$ cat src/rtl/ternary_serial_encoder.sv
// Binary-to-ternary serializer, LSB trit first, 2-bit trit encoding.
// Optional TERNARY_ENC_SKIP_LZ_EN: stop after the top non-zero trit.
module ternary_serial_encoder #(
  parameter int WIDTH  = 8,
  parameter int NTRITS = 6
) (
  input  logic             clk,
  input  logic             rst,
  input  logic             in_valid,
  output logic             in_ready,
  input  logic [WIDTH-1:0] in_data,
  output logic             out_valid,
  input  logic             out_ready,
  output logic [1:0]       out_trit,
  output logic             out_last
);

  localparam int CW = (NTRITS > 1) ? $clog2(NTRITS) : 1;
  localparam logic [CW-1:0] CNT_MAX = CW'(NTRITS - 1);

  typedef enum logic {
    IDLE,
    SEND
  } state_t;

  state_t           state;
  logic [WIDTH-1:0] q;
  logic [WIDTH-1:0] q_div;
  logic [1:0]       q_mod;
  logic [CW-1:0]    cnt;
  logic             last_c;
  logic             send;

  // Constant divide-by-3 and remainder of the current quotient.
  always_comb begin
    q_div = q / WIDTH'(3);
    q_mod = 2'(q - q_div * WIDTH'(3));
  end

  // Final-trit detection; early stop once the next quotient is zero.
  always_comb begin
`ifdef TERNARY_ENC_SKIP_LZ_EN
    last_c = (cnt == CNT_MAX) || (q_div == '0);
`else
    last_c = (cnt == CNT_MAX);
`endif
  end

  assign send      = (state == SEND);
  assign in_ready  = (state == IDLE);
  assign out_valid = send;
  assign out_trit  = send ? q_mod : 2'b00;
  assign out_last  = send & last_c;

  // Accept a word in IDLE, shift out one trit per output handshake.
  always_ff @(posedge clk) begin
    if (rst) begin
      state <= IDLE;
      q     <= '0;
      cnt   <= '0;
    end else begin
      unique case (state)
        IDLE: begin
          if (in_valid) begin
            q     <= in_data;
            cnt   <= '0;
            state <= SEND;
          end
        end
        SEND: begin
          if (out_ready) begin
            if (last_c) begin
              state <= IDLE;
            end else begin
              q   <= q_div;
              cnt <= cnt + CW'(1);
            end
          end
        end
        default: state <= IDLE;
      endcase
    end
  end

endmodule

$ cat config.mk
export PLATFORM = asap7
export DESIGN_NAME = ternary_serial_encoder
export DESIGN_NICKNAME = d
export VERILOG_FILES = /design/src/rtl/ternary_serial_encoder.sv
export SDC_FILE = /design/constraint.sdc
export NUM_CORES = 1
export LEC_CHECK = 0
export BUFFER_PORTS_ARGS = -buffer_cell BUFx2_ASAP7_75t_R
export CORE_MARGIN = 1.2
export CORE_UTILIZATION = 53
export CORNER = TC
export DETAILED_ROUTE_END_ITERATION = 12
export PLACE_DENSITY = 0.86
export SLEW_MARGIN = 20
export SYNTH_ARGS = -nofsm -noshare
export SYNTH_HDL_FRONTEND = slang
export SYNTH_SLANG_ARGS = --single-unit
$ cat constraint.sdc
# times in ps, capacitances in fF
create_clock -name clk -period 306 [get_ports clk]
set_input_delay 45.9 -clock clk [delete_from_list [all_inputs] [get_ports clk]]
set_output_delay 45.9 -clock clk [all_outputs]
set_load 2 [all_outputs]
==> out/metrics.cfg, run 1 <==
[synth]
synth_compound_area_frac=0.324
synthCells=167
synthAdderAreaFrac=0.00680
syn_avg_cell_area_um2=0.116
syn-num-nets=179
synthXorXnorAreaFrac=0.0514
ys_seq_elements=12
yosys_warnings=1
synth_comb_area_leader=compound AO/OA/AOI/OAI gates
synth.distinct_cells=39
synth_simple_gate_area_share=0.305
yosysSeqAreaShare=0.181
synth_area_um2=19.3

[run]
maxCapViolCount=0

[grt]
grtUsageTotal=0.0735
grt_pass1_vias=1634
grt_max_degree=15
grt_remaining_overflow=0
grt_pass1_wl_um=678

[clock_network]
clock-sinks=12
tritoncts=done
cts_root_buf=BUFx2
clk_pin_slew_ps=25
clk_latency_ps=42
cts_inserted_buffers=3
cts-htree-levels=1
cts_max_path_buffers=2

[floorplan]
die-area_um2=71.1
die_y_um=8.43
rows=21
fp.dieW_um=8.43
core_area_um2=33.7
num_io_pins=17
initial_core_util=0.573

[route]
drtIter0Drc=31
drtPass1Iterations=2
wire_per_inst_um=1.63
vias=1696
drt-vias-per-instance=6.92
drc=0
drt_wl_total_um=400
ant_nets=0

[critical_path]
cp.required_ps=260
start_kind=register
cp_data_arrival_time_ps=339
r2r_slack_ps=-13
worstSetupPathType=register to primary output
cp_max_fo=9
critPathCaptureType=primary output

[worst_hold_path]
hp-class=input pin to register

[status]
status=finished with violations
failed_checks=setup timing

[timing]
fin_ws_ps=-78.5
max_freq_mhz=2600
clock_skew_ps=3.01
fin_crit_sh=1.26
hold_slack_ps=21.4
slew_violations=0
layout_min_cycle_time_ps=385
rsz0062_at_grt=true
slew_headroom=0.792
worst_pin_slew_ps=66.5
hold_violations=0
setup_viol=3

[place]
port_buffers=16
dpl.hpwl_um=312
placed_cells=239
routabilityCongestion=0.519

[finish]
nets=216
antenna_cells=0
drive_gt1_frac=0.502
final_util=0.697
fin_cells=245
syn_to_final_growth_pct=21.6

[power]
fin_total_pwr_w=0.000177
vdd_drop_max_mv=1.57
leakagePower_nw=23.4
power.density_nw_per_um2=7560

==> layout make-up <==
| cell class | instances | area [um2] |
|---|---|---|
| Multi-Input combinational cell | 126 | 13.4 |
| Inverter | 14 | 0.831 |
| Sequential cell | 12 | 3.51 |
| Timing Repair Buffer | 47 | 4.13 |
| Clock buffer | 4 | 0.335 |
| Tap cell | 42 | 1.22 |
| Fill cell | 168 | 10.2 |
==> cell usage in the layout, fill, tap and decap left out, types with 2 or more instances in the layout <==
| master | instances |
|---|---|
| AND2x2 | 10 |
| AND3x1 | 7 |
| AND4x1 | 4 |
| AO21x1 | 10 |
| AO32x1 | 3 |
| AOI21x1 | 10 |
| BUFx2 | 18 |
| BUFx3 | 28 |
| BUFx6f | 4 |
| DFFHQNx1 | 11 |
| INVx1 | 9 |
| INVx2 | 2 |
| INVx4 | 2 |
| NAND2x1 | 5 |
| NOR2x1 | 10 |
| OA211x2 | 9 |
| OA21x2 | 12 |
| OAI21x1 | 3 |
| OAI22x1 | 2 |
| OR2x2 | 2 |
| OR3x1 | 17 |
| OR5x1 | 3 |
| XNOR2x2 | 2 |
| XOR2x1 | 2 |
| XOR2x2 | 2 |
==> cell families (layout without fill, tap and decap cells) <==
group	count (synthesis)	after routing
simple gates	64	64
compound gates	55	55
buf+inv	29	65
flops	12	12
xor+xnor	6	6
fa+ha+maj	1	1
==> power by group <==
part / leakage, nW / switching [W] / internal [W] / total [W]
Clock: 0.341 / 0.0000166 / 0.0000160 / 0.0000326
Sequential: 2.74 / 0.00000357 / 0.0000503 / 0.0000539
Combinational: 20.3 / 0.0000438 / 0.0000470 / 0.0000909
==> Yosys cell counts, drive strengths merged <==
cell type,number,area (um2)
DFFHQN,12,3.50
AOI21,10,1.17
OR2,2,0.175
OR5,3,0.350
NOR2,10,0.875
OA21,12,1.22
NAND2,6,0.525
AND2,10,0.875
AND5,1,0.117
OA211,9,1.05
AO31,1,0.233
XNOR2,2,0.321
AO21,11,0.977
OAI22,2,0.292
OR3,17,1.49
AO221,1,0.146
NAND3,1,0.160
BUF,15,1.71
AND3,8,0.700
OA22,1,0.146
AOI211,1,0.175
OR4,2,0.219
AO32,4,0.481
OAI21,3,0.350
INV,14,0.831
AND4,4,0.408
MAJ,1,0.131
XOR2,4,0.671
==> layer usage <==
| layer | vias up | routed length, um | global-route usage | share of wire |
|---|---|---|---|---|
| M7 | - | 0 | 0 | 0 |
| M6 | 0 | 0 | 0 | 0 |
| M5 | 0 | 12 | 0.0218 | 0.030 |
| M4 | 15 | 39 | 0.0233 | 0.098 |
| M3 | 110 | 211 | 0.160 | 0.53 |
| M2 | 899 | 136 | 0.151 | 0.34 |
| M1 | 672 | - | - | - |
==> path summary, 6_finish.rpt <==
path | startpoint | to | cells after the start
setup / recovery | q[7] | out_trit[1] | 10
setup reg to reg | q[4] | q[0] | 10
hold reg to reg | q[4] | q[4] | 2
hold / removal | rst | q[7] | 2
==> repair_timing <==
action | in CTS | in global routing
hold buffers | 0 | 0
setup buffers | 1 | 2
gates resized for setup | 3 | 0
endpoints found under the setup margin | 5 | 5
gates cloned | 0 | 0
==> critical path: stages, from the launching register on <==
cell and delay [ps]:
DFFHQNx1 57, BUFx6f 26, INVx8 10, AND3x4 28, AOI21x1 21, OA22x2 34
NAND2x2 15, AND2x2 25, OR4x1 41, AOI21x1 13, BUFx3 21
==> flip-flops by register name (all words and copies together), names as in the netlist <==
name       cells
out_valid      1
q              8
cnt            3
==> per-stage QoR <==
stage | setup TNS (ps) | setup slack, ps | area, um2
global placement | -63.9 | -30.9 | 22.9
global route | -204 | -89.7 | 23.5
CTS | -162 | -77.7 | 23.4
detailed placement | -78.8 | -36.5 | 22.9
floorplan | -7.13 | -7.13 | 19.4
finish | -165 | -78.5 | 23.5
No activity file was read; power rests on OpenSTA's default activity.
==> run 2: changes to the inputs <==
- BUFFER_PORTS_ARGS: -buffer_cell BUFx2_ASAP7_75t_R -> default
- CAP_MARGIN: default -> 20
- CORE_UTILIZATION: 53 -> 57
- DONT_BUFFER_PORTS: default -> 1
==> run 2 against run 1 <==
Effect of this change: the run still ends with setup timing unresolved; first-iteration DRC count grew 9.7%; power shrank 4.8%; worst hold slack lost 1.6 ps; sequential power grew 0.7%; non-clock buffer count shrank 15; die area shrank 5.0%.
==> out/metrics.cfg, run 2 (synthesis results as in run 1) <==
[critical_path]
cp_data_arrival_time_ps=319  ; -20 ps
cp_common_cell=AOI21x1
cp.required_ps=260  ; about the same
start_kind=register
critPathCaptureType=primary output
crit_path_top_delay_cell=DFFHQNx1
max_stage_delay_ps=60  ; +3 ps
crit_chain=BUFx6f -> INVx8 -> AND3x4 -> AOI21x1 -> NOR2x1 -> OR4x2 -> OR4x1 -> AOI21x1
worstSetupPathType=register to primary output
cp_max_fo=7  ; -2

[run]
maxCapViolCount=0  ; unchanged

[clock_network]
cts-htree-levels=1  ; unchanged
cts_root_buf=BUFx2
clk_pin_slew_ps=20  ; -5 ps
clock-sinks=12  ; unchanged
clk_latency_ps=41  ; -2 ps
cts_max_path_buffers=2  ; unchanged
cts_inserted_buffers=3  ; unchanged
tritoncts=done

[route]
drt-vias-per-instance=6.89  ; -0.53%
vias=1563  ; -7.8%
drt_wl_total_um=392  ; -2.0%
wire_per_inst_um=1.73  ; +5.8%
drtIter0Drc=34  ; +9.7%
drc=0  ; unchanged
ant_nets=0  ; unchanged
drtPass1Iterations=2  ; unchanged

[place]
port_buffers=0  ; -16
dpl.hpwl_um=307  ; -1.9%
routabilityCongestion=0.505  ; -2.7%
dpl_worst_slack_ps=-15.3  ; +21.2 ps

[grt]
grt_pass1_vias=1501  ; -8.1%
grtUsageTotal=0.0759  ; +0.00239
grt_max_degree=14  ; -1
grt_pass1_wl_um=673  ; -0.74%
grt_remaining_overflow=0  ; unchanged

[power]
clock_power_share=0.144  ; -0.040
seq_power_share=0.322  ; +0.018
internal_power_w=0.000107  ; -5.3%
power.density_nw_per_um2=7520  ; -0.50%
fin_total_pwr_w=0.000169  ; -4.8%
power.share.switching=0.364  ; +0.00325
p_sw_w=0.0000615  ; -4.0%
leakagePower_nw=22.5  ; -3.9%
combPwrFrac=0.534  ; +0.022
vdd_drop_max_mv=3.48  ; +120%

[finish]
final_util=0.726  ; +0.0294
seq_area_um2=3.51  ; unchanged
multiInputGateArea_um2=13.6  ; +0.98%
final_common_cell=BUFx3
antenna_cells=0  ; unchanged
layout_common_cells=BUFx3, OR3x1, OA21x2, DFFHQNx1
largest_reg_flops=8  ; unchanged
nets=201  ; -6.9%
fill_cells=151  ; -10%
syn_to_final_growth_pct=16.3
largest-register=q
drive_gt1_frac=0.471  ; -0.0319

[floorplan]
die_y_um=8.22  ; -2.5%
die-area_um2=67.5  ; -5.0%
core_area_um2=30.9  ; -8.2%
num_io_pins=17  ; unchanged
fp.dieW_um=8.22  ; -2.5%
rows=20  ; -4.8%
initial_core_util=0.624  ; +0.0513

[timing]
worst_pin_slew_ps=67.3  ; +0.853 ps
rsz0062_at_grt=true
fin_setup_tns_ps=-134  ; +30.9 ps
fin_crit_sh=1.19  ; -0.0653
layout_min_cycle_time_ps=365  ; -20.0 ps
slew_headroom=0.790  ; -0.00267
clock_skew_ps=2.39  ; -0.626 ps
hold_violations=0  ; unchanged
max_freq_mhz=2740  ; +5.5%
fin_ws_ps=-58.6  ; +20.0 ps
setup_viol=4  ; +1
slew_violations=0  ; unchanged

[status]
failed_checks=setup timing
status=finished with violations

[worst_hold_path]
hp-class=input pin to register

-- run 2: repair_timing --
action	in CTS	in global routing
resized for setup	3	6
setup buffers	2	4
endpoints found under the hold margin	5	0
setup endpoints to repair	4	5
hold buffers	1	0
pin swaps	3	6
-- run 2: final timing paths --
kind / from / end / slack (ps) / cells after the start
min reg2reg: cnt[0] / cnt[0] / 79 / 2
min: in_valid / out_valid / 20 / 1
max reg2reg: q[7] / q[0] / -21 / 11
max: q[7] / out_trit[1] / -59 / 8
-- run 2: routing by layer --
layer	wire, um	up-vias	global-route usage	share of wire
M5	10	0	0.0170	0.026
M6	0	0	0	0
M1	-	640	-	-
M3	201	78	0.158	0.51
M7	0	-	0	0
M4	38	10	0.0298	0.097
M2	142	835	0.163	0.36
-- run 2: final cells by class --
type,instances,area share
Clock buffer,3,0.00975
Tap cell,40,0.0520
Sequential cell,12,0.157
Timing Repair Buffer,32,0.140
Inverter,14,0.0377
Multi-Input combinational cell,126,0.604
-- run 2: power by group through the flow --
stage	Sequential, W	Clock [W]	Combinational, W
after floorplan	0.0000544	0	0.0000712
after CTS	0.0000543	0.0000244	0.0000856
after global placement	0.0000558	0	0.0000796
final	0.0000543	0.0000243	0.0000902
after detailed placement	0.0000559	0	0.0000813
after global routing	0.0000545	0.0000262	0.0000942
-- run 2: worst max-delay path: cells and delay by family (launching register included) --
kind            cells  cell delay, ps
simple gates        4             139
flops               1              60
compound gates      2              40
buf+inv             2              37
-- run 2: per-stage QoR --
step | cells | hold slack, ps | cell area, um2
floorplan | 167 | 65.0 | 19.4
detailed placement | 217 | 41.4 | 21.3
global route | 227 | 17.2 | 22.4
CTS | 223 | 19.1 | 21.9
finish | 227 | 19.8 | 22.4
global placement | 217 | 41.5 | 21.3
==> run 3: changes to the inputs <==
- MAX_ROUTING_LAYER: default -> M5
==> run 3 against run 2 <==
Effect of this change: the run still ends with setup timing unresolved; critical path depth grew 1; count of clock-buffer cells in the layout is the same; register-to-register slack lost 4 ps; clock power shrank 2%; worst setup slack lost 0.48 ps; critical endpoint unchanged; largest cell class unchanged.
==> out/metrics.cfg, run 3 (synthesis results as in run 1) <==
[status]
status=finished with violations
failed_checks=setup timing

[run]
maxCapViolCount=0  ; unchanged

[clock_network]
clk_pin_slew_ps=21  ; about the same
cts_inserted_buffers=3  ; unchanged
clock-sinks=12  ; unchanged
cts_max_path_buffers=2  ; unchanged
cts-htree-levels=1  ; unchanged
clk_latency_ps=40  ; about the same
cts_root_buf=BUFx2
tritoncts=done

[power]
fin_total_pwr_w=0.000167  ; -1.2%
power.share.switching=0.362  ; -0.00254
combPwrFrac=0.530  ; -0.004
p_sw_w=0.0000603  ; -1.9%
seq_power_share=0.327  ; +0.005
internal_power_w=0.000106  ; -0.77%
leakagePower_nw=22.5  ; +0.37%
vdd_drop_max_mv=4.25  ; +22%
power.density_nw_per_um2=7440  ; -1.1%
clock_power_share=0.143  ; about the same

[timing]
slew_headroom=0.791  ; +0.00160
clock_skew_ps=2.40  ; +0.0126 ps
slew_violations=0  ; unchanged
max_freq_mhz=2740  ; -0.13%
fin_setup_tns_ps=-144  ; -9.25 ps
worst_pin_slew_ps=66.8  ; -0.513 ps
rsz0062_at_grt=true
fin_crit_sh=1.19  ; +0.00156
layout_min_cycle_time_ps=365  ; +0.477 ps
fin_ws_ps=-59.1  ; -0.477 ps
setup_viol=4  ; unchanged
hold_violations=0  ; unchanged

[finish]
final_common_cell=BUFx3
antenna_cells=0  ; unchanged
largest_reg_flops=8  ; unchanged
layout_common_cells=BUFx3, OR3x1, OA21x2, DFFHQNx1
syn_to_final_growth_pct=16.3  ; about the same
largest-register=q
nets=202  ; +0.50%
drive_gt1_frac=0.468  ; -0.00250

[grt]
grt_pass1_vias=1575  ; +4.9%
grt_pass1_wl_um=660  ; -1.9%
grt_remaining_overflow=0  ; unchanged
grt_max_degree=14  ; unchanged
grtUsageTotal=0.0960  ; +0.0201

[floorplan]
num_io_pins=17  ; unchanged
die-area_um2=67.5  ; unchanged
die_y_um=8.22  ; unchanged
core_area_um2=30.9  ; unchanged
fp.dieW_um=8.22  ; unchanged
initial_core_util=0.624  ; unchanged
rows=20  ; unchanged

[critical_path]
cp_max_fo=7  ; unchanged
start_kind=register
cp.required_ps=260  ; about the same
critical_path_buf_inv_count=2  ; unchanged
crit_path_top_delay_cell=DFFHQNx1
critPathCaptureType=primary output
worstSetupPathType=register to primary output
cp_data_arrival_time_ps=319  ; about the same
max_stage_delay_ps=60  ; about the same
crit_chain=BUFx6f -> INVx8 -> AND3x4 -> AOI21x1 -> OA22x2 -> NAND2x1 -> AND2x2 -> OR4x1 -> AOI21x1
timing.rr.start=q[5]
startpoint=q[7]
cp_common_cell=AOI21x1
cp_top_family=simple AND/OR/NAND/NOR gates

[route]
drtIter0Drc=14  ; -59%
drtPass1Iterations=2  ; unchanged
drc=0  ; unchanged
drt-vias-per-instance=7.02  ; +1.9%
drt-m2-wl_um=134  ; -5.6%
wl_m3_um=201  ; unchanged
vias=1600  ; +2.4%
wire_per_inst_um=1.71  ; -1.2%
wl_m4_um=46  ; +21%
ant_nets=0  ; unchanged
drt_wl_total_um=389  ; -0.77%

[worst_hold_path]
hp-class=input pin to register
hp-start=in_valid

[place]
routabilityCongestion=0.525  ; +4.0%
port_buffers=0  ; unchanged
dpl.hpwl_um=300  ; -2.3%

==> run 3: layout make-up <==
type,instances,area (um2)
clock buffer,3,0.219
fill,163,8.49
inverter,14,0.846
multi-input combinational,126,13.4
sequential,12,3.51
tap,40,1.17
timing repair buffer,33,3.25
==> run 3: stage by stage <==
step                 util  area (um2)  std cells  setup WS [ps]  hold WS (ps)
floorplan               -        19.4        167          -7.13          65.0
global placement    0.692        21.4        218          -17.4          41.3
detailed placement  0.692        21.4        218          -19.7          41.4
CTS                 0.712        22.0        225          -60.5          18.8
global route        0.725        22.4        228          -69.6          17.8
finish              0.725        22.4        228          -59.1          19.5
==> run 3: worst register-to-register path, stage delays in order (launching register included) <==
cell and delay (ps):
DFFHQNx1 69, BUFx3 31, AND5x1 23, AO21x2 28, AND2x2 21, OR4x2 47
BUFx3 24, BUFx6f 17, NOR2x1 9, AO221x1 24, AO32x2 27
==> run 3: power groups by stage <==
stage	registers [W]	logic, W	clock network [W]
floorplan	0.0000544	0.0000712	0
global placement	0.0000559	0.0000800	0
detailed placement	0.0000561	0.0000813	0
CTS	0.0000545	0.0000853	0.0000243
global route	0.0000547	0.0000922	0.0000254
finish	0.0000545	0.0000884	0.0000239
==> run 3: final timing paths <==
kind,slack [ps],to,cells after the start
max,-59,out_trit[1],9
min,20,out_valid,1
max reg2reg,-24,q[0],10
min reg2reg,78,cnt[0],2
==> run 3: what timing repair did <==
action                                 CTS  global route
setup buffers                            3             4
endpoints found under the hold margin    5             0
gates resized for setup                  3             4
setup endpoints to repair                4             5
hold buffers                             1             0
pin swaps                                5             5
==> run 3: routing by layer <==
metal / track usage / share of wire
M2: 0.165 / 0.34
M3: 0.156 / 0.52
M4: 0.0244 / 0.12
M5: 0.00947 / 0.021
M6: - / 0
M7: - / 0
